File: src/rtl/fgba_pkg.sv
// Shared definitions for the memory subsystem: access width encodings and
// the arbiter state encoding.
package fgba_pkg;

    localparam logic [1:0] W_BYTE    = 2'd0;
    localparam logic [1:0] W_HALF    = 2'd1;
    localparam logic [1:0] W_WORD    = 2'd2;
    localparam logic [1:0] W_ILLEGAL = 2'd3;

    typedef enum logic [1:0] {
        ARB_IDLE = 2'd0,
        ARB_BUSY = 2'd1,
        ARB_DONE = 2'd2
    } arb_state_e;

endpackage

File: src/rtl/mem_arb_watchdog.sv
// Cycle counter that flags an access the memory has not acknowledged within
// TIMEOUT cycles; saturates at the expiry value until cleared.
module mem_arb_watchdog #(
    parameter int TIMEOUT = 64
) (
    input  logic clk,
    input  logic rst,
    input  logic clear,
    input  logic enable,
    output logic expire
);

    logic [7:0] count_reg;

    always_ff @(posedge clk or posedge rst) begin
        if (rst) begin
            count_reg <= '0;
        end else if (clear) begin
            count_reg <= '0;
        end else if (enable && !expire) begin
            count_reg <= count_reg + 8'd1;
        end
    end

    assign expire = (count_reg == 8'(TIMEOUT - 1));

endmodule

File: src/rtl/mem_arbiter.sv
// Two-port arbiter sharing the system memory port between CPU (port 0) and
// DMA/graphics (port 1). Define MEM_ARB_ROUND_ROBIN_EN for round-robin ties.
module mem_arbiter
    import fgba_pkg::*;
#(
    parameter int TIMEOUT = 64,
    parameter int AW      = 32
) (
    input  logic          clk,
    input  logic          rst,
    input  logic          p0_req,
    input  logic [AW-1:0] p0_addr,
    input  logic [31:0]   p0_wdata,
    input  logic [1:0]    p0_width,
    input  logic          p0_write,
    output logic          p0_ok,
    output logic          p0_err,
    output logic [31:0]   p0_rdata,
    input  logic          p1_req,
    input  logic [AW-1:0] p1_addr,
    input  logic [31:0]   p1_wdata,
    input  logic [1:0]    p1_width,
    input  logic          p1_write,
    output logic          p1_ok,
    output logic          p1_err,
    output logic [31:0]   p1_rdata,
    output logic [AW-1:0] mem_addr,
    output logic [31:0]   mem_wdata,
    output logic [1:0]    mem_width,
    output logic          mem_read,
    output logic          mem_write,
    input  logic [31:0]   mem_rdata,
    input  logic          mem_ok
);

    localparam logic [1:0] S_IDLE = ARB_IDLE;
    localparam logic [1:0] S_BUSY = ARB_BUSY;
    localparam logic [1:0] S_DONE = ARB_DONE;

    logic [1:0]    state_reg;
    logic          port_reg;
    logic          write_reg;
    logic          last_grant_reg;

    logic          grant_valid;
    logic          grant_port;
    logic [AW-1:0] sel_addr;
    logic [31:0]   sel_wdata;
    logic [1:0]    sel_width;
    logic          sel_write;
    logic          wd_expire;

    always_comb begin
        grant_valid = p0_req | p1_req;
        grant_port  = p1_req;
        if (p0_req && p1_req) begin
`ifdef MEM_ARB_ROUND_ROBIN_EN
            grant_port = ~last_grant_reg;
`else
            grant_port = 1'b1 | last_grant_reg;
`endif
        end
        sel_addr  = grant_port ? p1_addr  : p0_addr;
        sel_wdata = grant_port ? p1_wdata : p0_wdata;
        sel_width = grant_port ? p1_width : p0_width;
        sel_write = grant_port ? p1_write : p0_write;
    end

    mem_arb_watchdog #(.TIMEOUT(TIMEOUT)) u_watchdog (
        .clk    (clk),
        .rst    (rst),
        .clear  ((state_reg == S_IDLE) && grant_valid),
        .enable (state_reg == S_BUSY),
        .expire (wd_expire)
    );

    // ok/err are raised on entry to DONE so they are high for exactly the DONE cycle.
    always_ff @(posedge clk or posedge rst) begin
        if (rst) begin
            state_reg      <= S_IDLE;
            port_reg       <= 1'b0;
            write_reg      <= 1'b0;
            last_grant_reg <= 1'b1;
            mem_addr       <= '0;
            mem_wdata      <= '0;
            mem_width      <= '0;
            mem_read       <= 1'b0;
            mem_write      <= 1'b0;
            p0_ok          <= 1'b0;
            p0_err         <= 1'b0;
            p0_rdata       <= '0;
            p1_ok          <= 1'b0;
            p1_err         <= 1'b0;
            p1_rdata       <= '0;
        end else begin
            p0_ok  <= 1'b0;
            p0_err <= 1'b0;
            p1_ok  <= 1'b0;
            p1_err <= 1'b0;
            case (state_reg)
                S_IDLE: begin
                    if (grant_valid) begin
                        port_reg  <= grant_port;
                        write_reg <= sel_write;
                        mem_addr  <= sel_addr;
                        mem_wdata <= sel_wdata;
                        mem_width <= sel_width;
                        if (sel_width == W_ILLEGAL) begin
                            state_reg <= S_DONE;
                            if (grant_port) begin
                                p1_ok  <= 1'b1;
                                p1_err <= 1'b1;
                            end else begin
                                p0_ok  <= 1'b1;
                                p0_err <= 1'b1;
                            end
                        end else begin
                            state_reg <= S_BUSY;
                            mem_read  <= ~sel_write;
                            mem_write <= sel_write;
                        end
                    end
                end
                S_BUSY: begin
                    if (mem_ok) begin
                        state_reg <= S_DONE;
                        mem_read  <= 1'b0;
                        mem_write <= 1'b0;
                        if (port_reg) begin
                            p1_ok <= 1'b1;
                            if (!write_reg) p1_rdata <= mem_rdata;
                        end else begin
                            p0_ok <= 1'b1;
                            if (!write_reg) p0_rdata <= mem_rdata;
                        end
                    end else if (wd_expire) begin
                        state_reg <= S_DONE;
                        mem_read  <= 1'b0;
                        mem_write <= 1'b0;
                        if (port_reg) begin
                            p1_ok    <= 1'b1;
                            p1_err   <= 1'b1;
                            p1_rdata <= '0;
                        end else begin
                            p0_ok    <= 1'b1;
                            p0_err   <= 1'b1;
                            p0_rdata <= '0;
                        end
                    end
                end
                S_DONE: begin
                    last_grant_reg <= port_reg;
                    state_reg      <= S_IDLE;
                end
                default: state_reg <= S_IDLE;
            endcase
        end
    end

endmodule

File: config.mk
export PLATFORM = asap7
export DESIGN_NAME = mem_arbiter
export DESIGN_NICKNAME = d
export VERILOG_FILES = /design/src/rtl/fgba_pkg.sv /design/src/rtl/mem_arb_watchdog.sv /design/src/rtl/mem_arbiter.sv
export SDC_FILE = /design/constraint.sdc
export NUM_CORES = 1
export LEC_CHECK = 0
export BUFFER_PORTS_ARGS = -buffer_cell BUFx2_ASAP7_75t_R
export CAP_MARGIN = 30
export CORE_MARGIN = 2.5
export CORE_UTILIZATION = 50
export CORNER = TC
export CTS_BUF_LIST = BUFx4_ASAP7_75t_R
export CTS_CLUSTER_DIAMETER = 10
export DETAILED_ROUTE_END_ITERATION = 8
export PLACE_DENSITY = 0.87
export SYNTH_ARGS = -nofsm -noshare
export SYNTH_HDL_FRONTEND = slang
export SYNTH_HIERARCHICAL = 1
export SYNTH_MINIMUM_KEEP_SIZE = 0
export SYNTH_SLANG_ARGS = --single-unit
File: constraint.sdc
# times in ps, capacitances in fF
create_clock -name clk -period 950 [get_ports clk]
set_input_delay 285 -clock clk [delete_from_list [all_inputs] [get_ports clk]]
set_output_delay 285 -clock clk [all_outputs]
set_load 2 [all_outputs]
Word level (Yosys, flattened, before mapping). Cells that the tools add are included. W data, S select, Z words.

Flip-flop bits (word level): 148. Output and inout port bits: 136.

Add/sub/neg operators: 1. Eq/ne operators: 7. Mux-type cells: 47. Bitwise logic cells: 3. Reduce and logical (&&, ||, !) cells: 13.

Operators by type and width (number): $mux W32 (11); $mux W1 (22); $mux W8 (2); $pmux W1 S2 (6); $reduce_and A4 Y1 (3); $mux W2 (5); $add A8 B1 Y8 const B (1); $eq A8 B6 Y1 const B (1); $ne A2 B2 Y1 const B (3); $reduce_bool A2 Y1 (3); $pmux W2 S2 (1); $reduce_and A2 Y1 (2); $logic_and A1 B1 Y1 (3); $ne A3 B3 Y1 const B (1); $eq A2 B1 Y1 const B (1); $eq A2 B2 Y1 const B (1); $logic_not A2 Y1 (1); $not A1 Y1 (2); $logic_not A1 Y1 (1); $or A1 B1 Y1 (1).

Depth between registers and ports, before layout. Gate-level depths: netlist of the first run.

Depth after elaboration: 7. Gate-level depth with buffers: 7. Gate-level depth less buffers: 7.

Hierarchy. Netlist of the first run, hierarchy kept.

Modules (own cells, without submodules): mem_arbiter (instances 1, cells an instance 770, area each 104.553 um2, sequential area each 53.071 um2); mem_arb_watchdog (instances 1, cells an instance 47, area each 6.619 um2, sequential area each 3.033 um2).

Least setup slack after synthesis of the first run. Ideal clock, no wire load.

Path type: input -> register. From: in p0_req. To: reg u_watchdog.count_reg[1]. Data arrival time: 440.2 ps. Data required time: 931.0 ps. Slack: 490.8 ps. Stages: 6. Path buffers: 1. Path through: OAI21x1 INVx2 BUFx6f INVx1 AND4x2 AO21x1.

Word-level cells in the longest chain between the ends: 3.

RTL lines: start: declaration (RTL line mem_arbiter.sv:11) `input logic p0_req,`; $or A1 B1 Y1 * (RTL line mem_arbiter.sv:54) `grant_valid = p0_req | p1_req;`; $logic_and A1 B1 Y1 * (RTL line mem_arbiter.sv:72) `.clear ((state_reg == S_IDLE) && grant_valid),`; $mux W8 / $reduce_bool A2 Y1 (equally long branches); end signal: assignment (RTL line mem_arb_watchdog.sv:21) `count_reg <= count_reg + 8'd1;`; end: declaration (RTL line mem_arb_watchdog.sv:13) `logic [7:0] count_reg;`.

Every way passes the cells marked *; elsewhere a longest branch is shown, timed or not. A chain may end at the register's enable or synchronous reset.

Worst setup path after layout of the first run.
From: in mem_ok. To: reg p0_rdata[23].

Word-level cells in the longest chain between the ends: 2.

RTL lines: start: declaration (RTL line mem_arbiter.sv:33) `input logic mem_ok`; $ne A2 B2 Y1 (no source line) / $reduce_bool A2 Y1 (equally long branches); $reduce_and A4 Y1 (no source line); end signal: assignment (RTL line mem_arbiter.sv:134) `if (!write_reg) p0_rdata <= mem_rdata;`; end: declaration (RTL line mem_arbiter.sv:18) `output logic [31:0] p0_rdata,`.

Several ways; a longest one is shown, not always the timed one.

==> impl_summary.txt, run 1 <==
----------------------------------------------------
[Clocking]
  TritonCTS clock tree ... done
  Setup repair bufs after CTS ... 0
  Buffer depth of the longest clock path ... 2
  Clock-pin slew on the worst setup and hold paths ... 30 ps
  Clock root buffer ... BUFx4_ASAP7_75t_R
  TritonCTS Buffers ... 17
  Post-CTS Hold Fix Bufs ... 0
  Clock tree sinks ... ~150
  Clock latency of the later-clocked register in the worst-skew pair ... 77 ps
  H-tree depth ... 4
  Number of gates given a new drive strength after cts ... 0

[Detailed routing]
  DR vias ... 9120
  Pre-Repair DR Iteration Count ... 4
  Average wire per cell in the routed design ... 2.357 um
  Ratio of routed vias to standard cells ... 6.736
  Final ANT Viol Nets ... 0
  Starting DRT DRC Count ... 288
  DRC violation count after routing ... 0
  Aggregate routed wire length ... 3.191 mm

[Worst hold path]
  Type of the worst min-delay path ... reg -> reg

[STA]
  Setup TNS after final layout ... 0 ps
  Final Hold Vio Count ... 0
  Setup-violating endpoint count in the final report ... 0
  Worst hold margin ... ~56 ps
  Final worst-path cycle share ... about three fifths
  Final worst clock skew ... 5.407 ps
  Fmax ... 1808 MHz
  Slew at the pin closest to its max-slew limit ... 245.0 ps
  Min Tclk post-route ... 553.2 ps
  RSZ-0062 raised after global routing ... no
  Worst relative slew slack ... approximately a quarter
  Final Slew Violations ... 0

[Floorplan]
  Area of the core region ... 216.5 um^2
  Initial standard-cell utilization of the core ... 51.35%
  Die outline area ... 396.4 um^2
  Top-level port count ... 307
  Y dimension of the die ... ~20 um
  Die boundary width ... 19.91 um
  Row Count ... 54

[Worst setup path]
  Stage delay of the slowest cell on the critical path ... around 120 ps
  Series of cell instances along the critical path ... BUFx2 -> AND2x2 -> AOI21x1 -> OR4x1 -> AO21x1
  Required time at the worst-slack endpoint ... 1018 ps
  Crit Path Category ... in -> reg
  Arrival time at the worst endpoint ... ~620 ps
  Critical Path Slowest Stage Cell ... OR4x1_ASAP7_75t_R
  Startpoint type of the worst setup path ... primary input
  Crit. End Element ... flip-flop
  Highest fanout seen on the critical path ... 68

[Synthesis]
  Sequential element share of the synthesized area ... between 50% and 60%
  Number of synthesis warnings ... 33
  Per-instance average area after synthesis ... 0.1361 um^2
  Main synth FF type ... DFFASRHQNx1_ASAP7_75t_R
  Cell count after synthesis ... just over 800
  Post-synthesis cell type count ... 32
  Register bit total from synthesis ... 148
  Async set-or-reset flop fraction in the synthesized netlist ... 100.0%
  Post-Synthesis Cell Area ... 111.2 um^2

[Cells and area]
  Ratio of cells with drive above 1 in the final layout ... 34.99%
  Leading cell type in the layout, fill and taps excluded ... BUFx2_ASAP7_75t_R
  Area Growth Syn to Fin ... 29.76%
  Ant diodes ... 0
  Final #Nets ... around 1400
  Commonest non-fill, non-tap cells in the layout ... BUFx2_ASAP7_75t_R, INVx1_ASAP7_75t_R, DFFASRHQNx1_ASAP7_75t_R, TIEHIx1_ASAP7_75t_R, NAND2x1_ASAP7_75t_R

[Global route]
  Number of global-route vias before repair ... 8445
  Global-route wire length before repair ... 4.661 mm
  Pin count of the biggest net entering global routing ... between 80 and 90
  Total routing resource utilization after global routing ... around a tenth
  Aggregate global routing overflow ... 0

[Placed design]
  Port Buffers ... just over 300
  Routability congestion estimate ... around 0.56
  Placed wire-length estimate after detailed placement ... 2.511 mm

[Power and ir drop]
  Final total power ... approximately 0.0009 W
  Lkg Pwr ... 92.68 nW
  Highest ir drop seen on vdd ... roughly 2 mV
  Power density normalized to cell area ... 6214 nW/um^2

[Job]
  Maxcap violations ... 0

[Run status]
  Run status ... finished, final reports clean

----------------------------------------------------
## Yosys cell counts (2+ instances only)
| library cell | instances | area (um^2) |
|---|---|---|
| AND5x1_ASAP7_75t_R | 65 | 7.582 |
| AO32x1_ASAP7_75t_R | 2 | 0.2333 |
| OR3x1_ASAP7_75t_R | 6 | 0.5249 |
| AO21x1_ASAP7_75t_R | 70 | 6.124 |
| NAND2x1_ASAP7_75t_R | 73 | 6.386 |
| OAI22x1_ASAP7_75t_R | 2 | 0.2916 |
| NOR3x1_ASAP7_75t_R | 2 | 0.3208 |
| AND3x1_ASAP7_75t_R | 5 | 0.4374 |
| NOR2x1_ASAP7_75t_R | 5 | 0.4374 |
| AND2x4_ASAP7_75t_R | 2 | 0.2916 |
| DFFASRHQNx1_ASAP7_75t_R | 148 | 56.10 |
| OAI21x1_ASAP7_75t_R | 2 | 0.2333 |
| AOI21x1_ASAP7_75t_R | 66 | 7.698 |
| AO21x2_ASAP7_75t_R | 2 | 0.2041 |
| BUFx2_ASAP7_75t_R | 52 | 3.791 |
| INVx1_ASAP7_75t_R | 212 | 9.273 |
| BUFx3_ASAP7_75t_R | 9 | 0.7873 |
| OR4x1_ASAP7_75t_R | 2 | 0.2041 |
| AND2x2_ASAP7_75t_R | 4 | 0.3499 |
| AND4x1_ASAP7_75t_R | 2 | 0.2041 |
| TIEHIx1_ASAP7_75t_R | 2 | 0.08748 |
| OA211x2_ASAP7_75t_R | 67 | 7.815 |
| INVx2_ASAP7_75t_R | 3 | 0.1750 |
| OA21x2_ASAP7_75t_R | 6 | 0.6124 |
## critical path, delay by kind of cell
family / cells / cell delay [ps]
buffers and inverters: 1 / 85
AND/OR/NAND/NOR: 2 / 168
AO/OA/AOI/OAI: 2 / 60
## kinds of logic after synthesis
group,Yosys count,share of synthesized area [%]
xor+xnor,1,0.1443
simple gates,169,15.34
buf+inv,278,12.83
other cells,2,0.07869
compound gates,219,21.14
flops,148,50.47
## path summary, 6_finish.rpt
path | cells after the start | slack, ps | from | end
max | 5 | 397 | mem_ok | p0_rdata[23]
min | 1 | 56 | mem_wdata[4] | mem_wdata[4]
max reg2reg | 6 | 552 | u_watchdog/count_reg[3] | p0_rdata[23]
min reg2reg | 1 | 56 | mem_wdata[4] | mem_wdata[4]
max in group asynchronous | 3 | 499 | rst | p1_rdata[21]
min in group asynchronous | 2 | 224 | rst | u_watchdog/count_reg[2]
## per-stage QoR
stage	setup WS, ps	std cells	utilization [%]	cell area [um^2]
final	396.8	1354	66.63	144.3
after global routing	388.6	1354	66.63	144.3
after CTS	406.7	1353	66.48	143.9
after detailed placement	321.7	1321	64.33	139.3
after global placement	329.7	1320	64.13	138.8
after floorplan	286.6	963	-	117.6
## metal layers
| metal | up-vias | global-route usage, % | routed length, um |
|---|---|---|---|
| M4 | 155 | 8.828 | 718 |
| M3 | 850 | 15.81 | 1276 |
| M6 | 2 | 0 | 0 |
| M5 | 4 | 4.545 | 247 |
| M2 | 4729 | 18.24 | 947 |
| M1 | 3380 | - | - |
| M7 | - | 0 | 0 |
## cell type report
type	instances	area, um^2
Clock buffer	17	1.735
Clock inverter	15	2.916
Fill cell	1107	72.26
Inverter	216	9.594
Multi-Input combinational cell	389	40.72
Sequential cell	148	56.10
Tap cell	108	3.149
Tie cell	148	6.474
Timing Repair Buffer	313	23.56
## power by group
| part | leakage [nW] | switching, W | internal (W) | total [W] |
|---|---|---|---|---|
| registers | 25.6 | 0.0000502 | 0.000296 | 0.000347 |
| logic | 62.9 | 0.000246 | 0.000179 | 0.000425 |
| clock network | 4.13 | 0.0000813 | 0.0000430 | 0.000124 |
(Power assumes the default switching activity.)
==> inputs of run 2 (changes only) <==
--- a/config.mk
+++ b/config.mk
@@ -8,7 +8,7 @@
 export BUFFER_PORTS_ARGS = -buffer_cell BUFx2_ASAP7_75t_R
 export CAP_MARGIN = 30
 export CORE_MARGIN = 2.5
-export CORE_UTILIZATION = 50
+export CORE_UTILIZATION = 48
 export CORNER = TC
 export CTS_BUF_LIST = BUFx4_ASAP7_75t_R
 export CTS_CLUSTER_DIAMETER = 10
==> constraint.sdc (replaced) <==
# times in ps, capacitances in fF
create_clock -name clk -period 455 [get_ports clk]
set_input_delay 136.5 -clock clk [delete_from_list [all_inputs] [get_ports clk]]
set_output_delay 136.5 -clock clk [all_outputs]
set_load 2 [all_outputs]
==> run 2 against run 1 <==
- sequential power grew 110%
- critical path depth rose by 2
- clock power is 90% higher
- clock skew fell by 0.96 ps
- combinational power increased by 110%
- utilization down 3.1 points
- die area is 3.1% higher
- final cell count rose by 0.66%
- critical path type is now reg -> reg
==> impl_summary.txt, run 2 (synthesis gave the netlist of run 1 again) <==
----------------------------------------------------
[Run status]
  Run status ... finished, final reports clean (unchanged)

[Clocking]
  Clock root buffer ... BUFx4_ASAP7_75t_R (unchanged)
  Buffer depth of the longest clock path ... 2 (unchanged)
  TritonCTS Buffers ... 17 (unchanged)
  Clock tree sinks ... 148 (unchanged)
  Post-CTS Hold Fix Bufs ... 0 (unchanged)
  H-tree depth ... 4 (unchanged)
  Clock-pin slew on the worst setup and hold paths ... 27 ps (was 30 ps)
  TritonCTS clock tree ... done (unchanged)
  Number of gates given a new drive strength after cts ... 0 (unchanged)
  Setup repair bufs after CTS ... 0 (unchanged)
  Clock latency of the later-clocked register in the worst-skew pair ... 75 ps (was 77 ps)

[Cells and area]
  Ratio of cells with drive above 1 in the final layout ... 35.36% (was 34.99%)
  Leading cell type in the layout, fill and taps excluded ... BUFx2_ASAP7_75t_R (unchanged)
  FILL cells ... 1137 (was 1107)
  Commonest non-fill, non-tap cells in the layout ... BUFx2_ASAP7_75t_R, INVx1_ASAP7_75t_R, DFFASRHQNx1_ASAP7_75t_R, TIEHIx1_ASAP7_75t_R, NAND2x1_ASAP7_75t_R (unchanged)
  Final #Nets ... 1411 (was 1404)
  Ant diodes ... 0 (unchanged)
  Area Growth Syn to Fin ... 28.84% (was 29.76%)

[Worst setup path]
  Sum of buffers and inverters on the critical path ... 2 (was 1)
  Crit. End Element ... flip-flop (unchanged)
  Arrival time at the worst endpoint ... 419 ps (was 621 ps)
  Startpoint type of the worst setup path ... flip-flop (was primary input)
  Highest fanout seen on the critical path ... 32 (was 68)
  Family with the most delay on the worst path ... simple AND/OR/NAND/NOR gates (unchanged)
  Number of stages on the worst setup path ... 7 (was 5)
  Slack of the worst reg-to-reg path ... 106 ps (was 552 ps)
  Required time at the worst-slack endpoint ... 524 ps (was 1018 ps)
  Stage delay of the slowest cell on the critical path ... 84 ps (was 120 ps)
  Series of cell instances along the critical path ... OR3x1 -> OR4x2 -> INVx4 -> AOI21x1 -> OR4x1 -> BUFx3 -> AO21x1 (was BUFx2 -> AND2x2 -> AOI21x1 -> OR4x1 -> AO21x1)
  Critical Path Slowest Stage Cell ... DFFASRHQNx1_ASAP7_75t_R (was OR4x1_ASAP7_75t_R)
  Path depth of the worst reg2reg path ... 7 (was 6)
  Crit Path Category ... reg -> reg (was in -> reg)

[STA]
  Worst-case setup margin in the final layout ... 105.6 ps (was 396.8 ps)
  Slew at the pin closest to its max-slew limit ... 189.0 ps (was 245.0 ps)
  Fmax ... roughly 2900 MHz
  Final Hold Vio Count ... 0 (unchanged)
  Final Slew Violations ... 0 (unchanged)
  Final worst clock skew ... 4.447 ps (was 5.407 ps)
  Min Tclk post-route ... 349.4 ps
  Final worst-path cycle share ... 76.79%
  RSZ-0062 raised after global routing ... no (unchanged)
  Worst relative slew slack ... 40.94% (was 23.42%)
  Setup TNS after final layout ... 0 ps (unchanged)
  Setup-violating endpoint count in the final report ... 0 (unchanged)

[Power and ir drop]
  Power share of the sequential group ... 39.3% (was 38.7%)
  Internal portion of total power ... 0.001078 W (was 0.0005190 W)
  Switching component of the power ... 0.0007652 W (was 0.0003773 W)
  Lkg Pwr ... 92.43 nW (was 92.68 nW)
  Part of the power in the clock network ... 12.8% (was 13.9%)
  Relative contribution of combinational cells to total power ... 47.9% (was 47.4%)
  Highest ir drop seen on vdd ... 4.068 mV (was 1.954 mV)
  Fraction of power spent switching nets ... 41.51% (was 42.10%)
  Power density normalized to cell area ... 12870 nW/um^2 (was 6214 nW/um^2)

[Floorplan]
  Row Count ... 55 (was 54)
  Y dimension of the die ... 20.22 um (was 19.91 um)
  Top-level port count ... 307 (unchanged)
  Die outline area ... 408.8 um^2 (was 396.4 um^2)
  Initial standard-cell utilization of the core ... 49.34% (was 51.35%)
  Area of the core region ... 225.3 um^2 (was 216.5 um^2)
  Die boundary width ... 20.22 um (was 19.91 um)

[Detailed routing]
  Pre-Repair DR Iteration Count ... 4 (unchanged)
  M2 Routed Length ... 976 um (was 947 um)
  Final ANT Viol Nets ... 0 (unchanged)
  Average wire per cell in the routed design ... 2.373 um (was 2.357 um)
  DRC violation count after routing ... 0 (unchanged)
  Starting DRT DRC Count ... 350 (was 288)
  M3 Routed Length ... 1.274 mm (was 1.276 mm)
  DR vias ... 9272 (was 9120)
  Detail Route M4 WL ... 767 um (was 718 um)
  Aggregate routed wire length ... 3.235 mm (was 3.191 mm)
  Ratio of routed vias to standard cells ... 6.803 (was 6.736)

[Worst hold path]
  Type of the worst min-delay path ... reg -> reg (unchanged)
  Worst hold path cell count ... 1 (unchanged)

[Global route]
  Global-route wire length before repair ... 4.822 mm (was 4.661 mm)
  Pin count of the biggest net entering global routing ... 76 (was 87)
  Total routing resource utilization after global routing ... 9.334% (was 9.452%)
  Aggregate global routing overflow ... 0 (unchanged)
  Number of global-route vias before repair ... 8488 (was 8445)

[Job]
  Maxcap violations ... 0 (unchanged)

[Placed design]
  Placed wire-length estimate after detailed placement ... 2.517 mm (was 2.511 mm)
  Worst-case setup slack after placement ... 93.33 ps (was 321.7 ps)
  Routability congestion estimate ... 0.5702 (was 0.5554)
  Port Buffers ... 306 (unchanged)

----------------------------------------------------
-- run 2: worst register-to-register path, delay by kind of cell, from the launching register on --
family	cells	stage delay (ps)
simple gates	3	137
buf+inv	2	57
compound gates	2	68
flops	1	84
-- run 2: metrics by stage --
stage / power, W / utilization [%] / instances / instance area (um^2) / hold slack [ps]
finish: 0.001844 / 63.57 / 1363 / 143.2 / 56.39
global route: 0.001919 / 63.57 / 1363 / 143.2 / 57.75
CTS: 0.001855 / 63.57 / 1363 / 143.2 / 56.97
detailed placement: 0.001625 / 62.12 / 1331 / 140.0 / 57.89
global placement: 0.001613 / 62.12 / 1331 / 140.0 / 57.66
floorplan: 0.001347 / - / 963 / 117.6 / 55.18
-- run 2: worst paths after layout --
check / endpoint / start
worst max-delay path: p0_rdata[14] / u_watchdog/count_reg[3]
worst min-delay path: mem_wdata[5] / mem_wdata[5]
worst max register to register: p0_rdata[14] / u_watchdog/count_reg[3]
worst min register to register: mem_wdata[5] / mem_wdata[5]
max in group asynchronous: state_reg[0] / rst
min in group asynchronous: u_watchdog/count_reg[7] / rst
-- run 2: power groups by stage --
stage / Clock, W / Combinational, W / Sequential, W
after global placement: 0 / 0.000880 / 0.000732
after floorplan: 0 / 0.000627 / 0.000721
after detailed placement: 0 / 0.000890 / 0.000735
final: 0.000236 / 0.000883 / 0.000724
after CTS: 0.000239 / 0.000892 / 0.000724
after global routing: 0.000251 / 0.000935 / 0.000733
-- run 2: metal layers --
metal | up-vias | track usage, % | part of all wire, %
M2 | 4891 | 18.10 | 30
M3 | 838 | 15.19 | 39
M5 | 4 | 4.000 | 6.6
M7 | - | 0 | 0
M4 | 145 | 9.614 | 24
M6 | 0 | 0 | 0
M1 | 3394 | - | -
-- run 2: area by class of cell --
class	count	area, um^2	share of cell area, %
inverters	216	9.594	6.698
well taps	110	3.208	2.239
multi-input cells	389	40.72	28.43
tie cells	148	6.474	4.520
clock inverters	12	1.210	0.8449
repair buffers	320	23.88	16.67
clock buffers	20	2.041	1.425
flip-flops and latches	148	56.10	39.17
==> inputs of run 3 (changes only) <==
--- a/config.mk
+++ b/config.mk
@@ -8,7 +8,7 @@
 export BUFFER_PORTS_ARGS = -buffer_cell BUFx2_ASAP7_75t_R
 export CAP_MARGIN = 30
 export CORE_MARGIN = 2.5
-export CORE_UTILIZATION = 48
+export CORE_UTILIZATION = 50
 export CORNER = TC
 export CTS_BUF_LIST = BUFx4_ASAP7_75t_R
 export CTS_CLUSTER_DIAMETER = 10
==> constraint.sdc (replaced) <==
# times in ps, capacitances in fF
create_clock -name clk -period 330 [get_ports clk]
set_input_delay 99 -clock clk [delete_from_list [all_inputs] [get_ports clk]]
set_output_delay 99 -clock clk [all_outputs]
set_load 2 [all_outputs]
==> run 3 against run 2 <==
- critical path depth is the same
- wire length shrank 1.4%
- clock-buffer cell count shrank 2
- maximum frequency grew 11%
- setup slack lost 91 ps
- combinational power grew 40%
- die area shrank 3.0%
- cell area grew 0.60%
- clock power grew 34%
- worst hold slack lost 19 ps
- sequential share of layout area shrank 0.23 points
- critical path type unchanged
==> impl_summary.txt, run 3 (synthesis gave the netlist of run 1 again) <==
----------------------------------------------------
[Worst setup path]
  Destination of the worst register-to-register timing path ... p1_rdata[9] (was p0_rdata[14])
  Slack of the worst reg-to-reg path ... 15 ps (was 106 ps)
  FF-to-FF Start ... u_watchdog/count_reg[2] (was u_watchdog/count_reg[3])
  Required time at the worst-slack endpoint ... 399 ps (was 524 ps)
  Critical Path Slowest Stage Cell ... DFFASRHQNx1_ASAP7_75t_R (unchanged)
  Arrival time at the worst endpoint ... 384 ps (was 419 ps)
  Crit. End Element ... flip-flop (unchanged)
  Crit Path Category ... reg -> reg (unchanged)
  Startpoint type of the worst setup path ... flip-flop (unchanged)
  Highest fanout seen on the critical path ... 32 (unchanged)
  Path depth of the worst reg2reg path ... 7 (unchanged)
  Series of cell instances along the critical path ... OR3x1 -> OR4x2 -> INVx4 -> AOI21x1 -> OR4x1 -> BUFx6f -> AO21x1 (was OR3x1 -> OR4x2 -> INVx4 -> AOI21x1 -> OR4x1 -> BUFx3 -> AO21x1)
  Stage delay of the slowest cell on the critical path ... 72 ps (was 84 ps)

[STA]
  Fmax ... 3173 MHz (was 2862 MHz)
  Final worst-path cycle share ... 95.51% (was 76.79%)
  RSZ-0062 raised after global routing ... no (unchanged)
  Final worst clock skew ... 5.426 ps (was 4.447 ps)
  Final Slew Violations ... 0 (unchanged)
  Final Hold Vio Count ... 0 (unchanged)
  Min Tclk post-route ... 315.2 ps (was 349.4 ps)
  Setup TNS after final layout ... 0 ps (unchanged)
  Setup-violating endpoint count in the final report ... 0 (unchanged)
  Slew at the pin closest to its max-slew limit ... 190.5 ps (was 189.0 ps)
  Worst relative slew slack ... 40.47% (was 40.94%)

[Cells and area]
  Area Growth Syn to Fin ... 29.61% (was 28.84%)
  Leading cell type in the layout, fill and taps excluded ... BUFx2_ASAP7_75t_R (unchanged)
  Ratio of cells with drive above 1 in the final layout ... 35.87% (was 35.36%)
  Ant diodes ... 0 (unchanged)
  Commonest non-fill, non-tap cells in the layout ... BUFx2_ASAP7_75t_R, INVx1_ASAP7_75t_R, DFFASRHQNx1_ASAP7_75t_R, TIEHIx1_ASAP7_75t_R, NAND2x1_ASAP7_75t_R (unchanged)
  FILL cells ... 1091 (was 1137)
  Area of all placed cells without fillers ... 144.1 um^2 (was 143.2 um^2)
  Final #Nets ... 1423 (was 1411)

[Power and ir drop]
  Highest ir drop seen on vdd ... 5.743 mV (was 4.068 mV)
  Power share of the sequential group ... 38.9% (was 39.3%)
  Fraction of power spent switching nets ... 41.47% (was 41.51%)
  Part of the power in the clock network ... 12.4% (was 12.8%)
  Switching component of the power ... 0.001057 W (was 0.0007652 W)
  Power density normalized to cell area ... 17690 nW/um^2 (was 12870 nW/um^2)
  Relative contribution of combinational cells to total power ... 48.6% (was 47.9%)
  Lkg Pwr ... 94.56 nW (was 92.43 nW)
  Final total power ... 0.002550 W (was 0.001844 W)
  Internal portion of total power ... 0.001492 W (was 0.001078 W)

[Placed design]
  Port Buffers ... 306 (unchanged)
  Routability congestion estimate ... 0.5754 (was 0.5702)
  Post-Place Cell Area ... 141.2 um^2 (was 140.0 um^2)
  Placed wire-length estimate after detailed placement ... 2.547 mm (was 2.517 mm)

[Global route]
  Aggregate global routing overflow ... 0 (unchanged)
  Pin count of the biggest net entering global routing ... 72 (was 76)
  Total routing resource utilization after global routing ... 9.413% (was 9.334%)
  Number of global-route vias before repair ... 8161 (was 8488)
  Global-route wire length before repair ... 4.646 mm (was 4.822 mm)

[Detailed routing]
  DR vias ... 9223 (was 9272)
  Final ANT Viol Nets ... 0 (unchanged)
  M2 Routed Length ... 955 um (was 976 um)
  Pre-Repair DR Iteration Count ... 4 (unchanged)
  Aggregate routed wire length ... 3.190 mm (was 3.235 mm)
  Detail Route M4 WL ... 748 um (was 767 um)
  DRC violation count after routing ... 0 (unchanged)
  Ratio of routed vias to standard cells ... 6.727 (was 6.803)
  Starting DRT DRC Count ... 274 (was 350)
  Average wire per cell in the routed design ... 2.327 um (was 2.373 um)
  M3 Routed Length ... 1.245 mm (was 1.274 mm)

[Clocking]
  Clock-pin slew on the worst setup and hold paths ... 26 ps (was 27 ps)
  Number of gates given a new drive strength after cts ... 0 (unchanged)
  TritonCTS clock tree ... done (unchanged)
  Clock root buffer ... BUFx4_ASAP7_75t_R (unchanged)
  TritonCTS Buffers ... 17 (unchanged)
  Setup repair bufs after CTS ... 0 (unchanged)
  Buffer depth of the longest clock path ... 2 (unchanged)
  Post-CTS Hold Fix Bufs ... 0 (unchanged)
  H-tree depth ... 4 (unchanged)
  Clock tree sinks ... 148 (unchanged)
  Clock latency of the later-clocked register in the worst-skew pair ... 76 ps (was 75 ps)

[Worst hold path]
  Type of the worst min-delay path ... in -> async (was reg -> reg)

[Run status]
  Run status ... finished, final reports clean (unchanged)

[Floorplan]
  Initial standard-cell utilization of the core ... 51.35% (was 49.34%)
  Top-level port count ... 307 (unchanged)
  Die outline area ... 396.4 um^2 (was 408.8 um^2)
  Die boundary width ... 19.91 um (was 20.22 um)
  Y dimension of the die ... 19.91 um (was 20.22 um)
  Area of the core region ... 216.5 um^2 (was 225.3 um^2)
  Row Count ... 54 (was 55)

[Job]
  Maxcap violations ... 0 (unchanged)

----------------------------------------------------
-- run 3: worst max path at each step --
stage / from / endpoint / slack [ps]
floorplan: u_watchdog/count_reg[3] / p0_rdata[0] / 20
global placement: p1_req / mem_addr[7] / 25
detailed placement: p1_req / mem_addr[10] / 22
CTS: u_watchdog/count_reg[2] / p0_rdata[8] / 21
global route: u_watchdog/count_reg[2] / p1_rdata[9] / 10
finish: u_watchdog/count_reg[2] / p1_rdata[9] / 15
-- run 3: power groups by stage --
stage	clock, W	combinational, W	sequential, W
floorplan	0	0.000864	0.000994
global placement	0	0.00124	0.00100
detailed placement	0	0.00125	0.00101
CTS	0.000319	0.00125	0.000993
global route	0.000335	0.00131	0.00101
finish	0.000316	0.00124	0.000993
-- run 3: layout make-up --
| class | count | area [um^2] | share of cell area [%] |
|---|---|---|---|
| tie | 148 | 6.474 | 4.493 |
| multi-input combinational | 389 | 40.72 | 28.26 |
| clock buffer | 18 | 1.837 | 1.275 |
| sequential | 148 | 56.10 | 38.94 |
| timing repair buffer | 332 | 25.17 | 17.46 |
| clock inverter | 12 | 1.050 | 0.7285 |
| inverter | 216 | 9.594 | 6.658 |
| tap | 108 | 3.149 | 2.186 |
-- run 3: worst max-delay path, delay by kind of cell, from the launching register on --
family	cells	cell delay, ps
flops	1	72
buf+inv	2	47
compound gates	2	43
simple gates	3	135
-- run 3: through the flow --
stage | hold slack (ps) | cells | utilization, % | setup WS [ps]
after global placement | 57.66 | 1341 | 65.22 | 25.17
after detailed placement | 57.86 | 1341 | 65.22 | 22.12
after floorplan | 55.18 | 963 | - | 19.78
final | 37.37 | 1371 | 66.55 | 14.82
after CTS | 35.66 | 1371 | 66.55 | 21.48
after global routing | 33.67 | 1371 | 66.55 | 9.617
-- run 3: layer usage --
metal	global-route usage, %	share of wire [%]	up-vias
M7	0	0	-
M3	15.26	39	840
M6	0	0	0
M2	18.52	30	4814
M1	-	-	3416
M4	9.462	23	147
M5	4.087	7.5	6
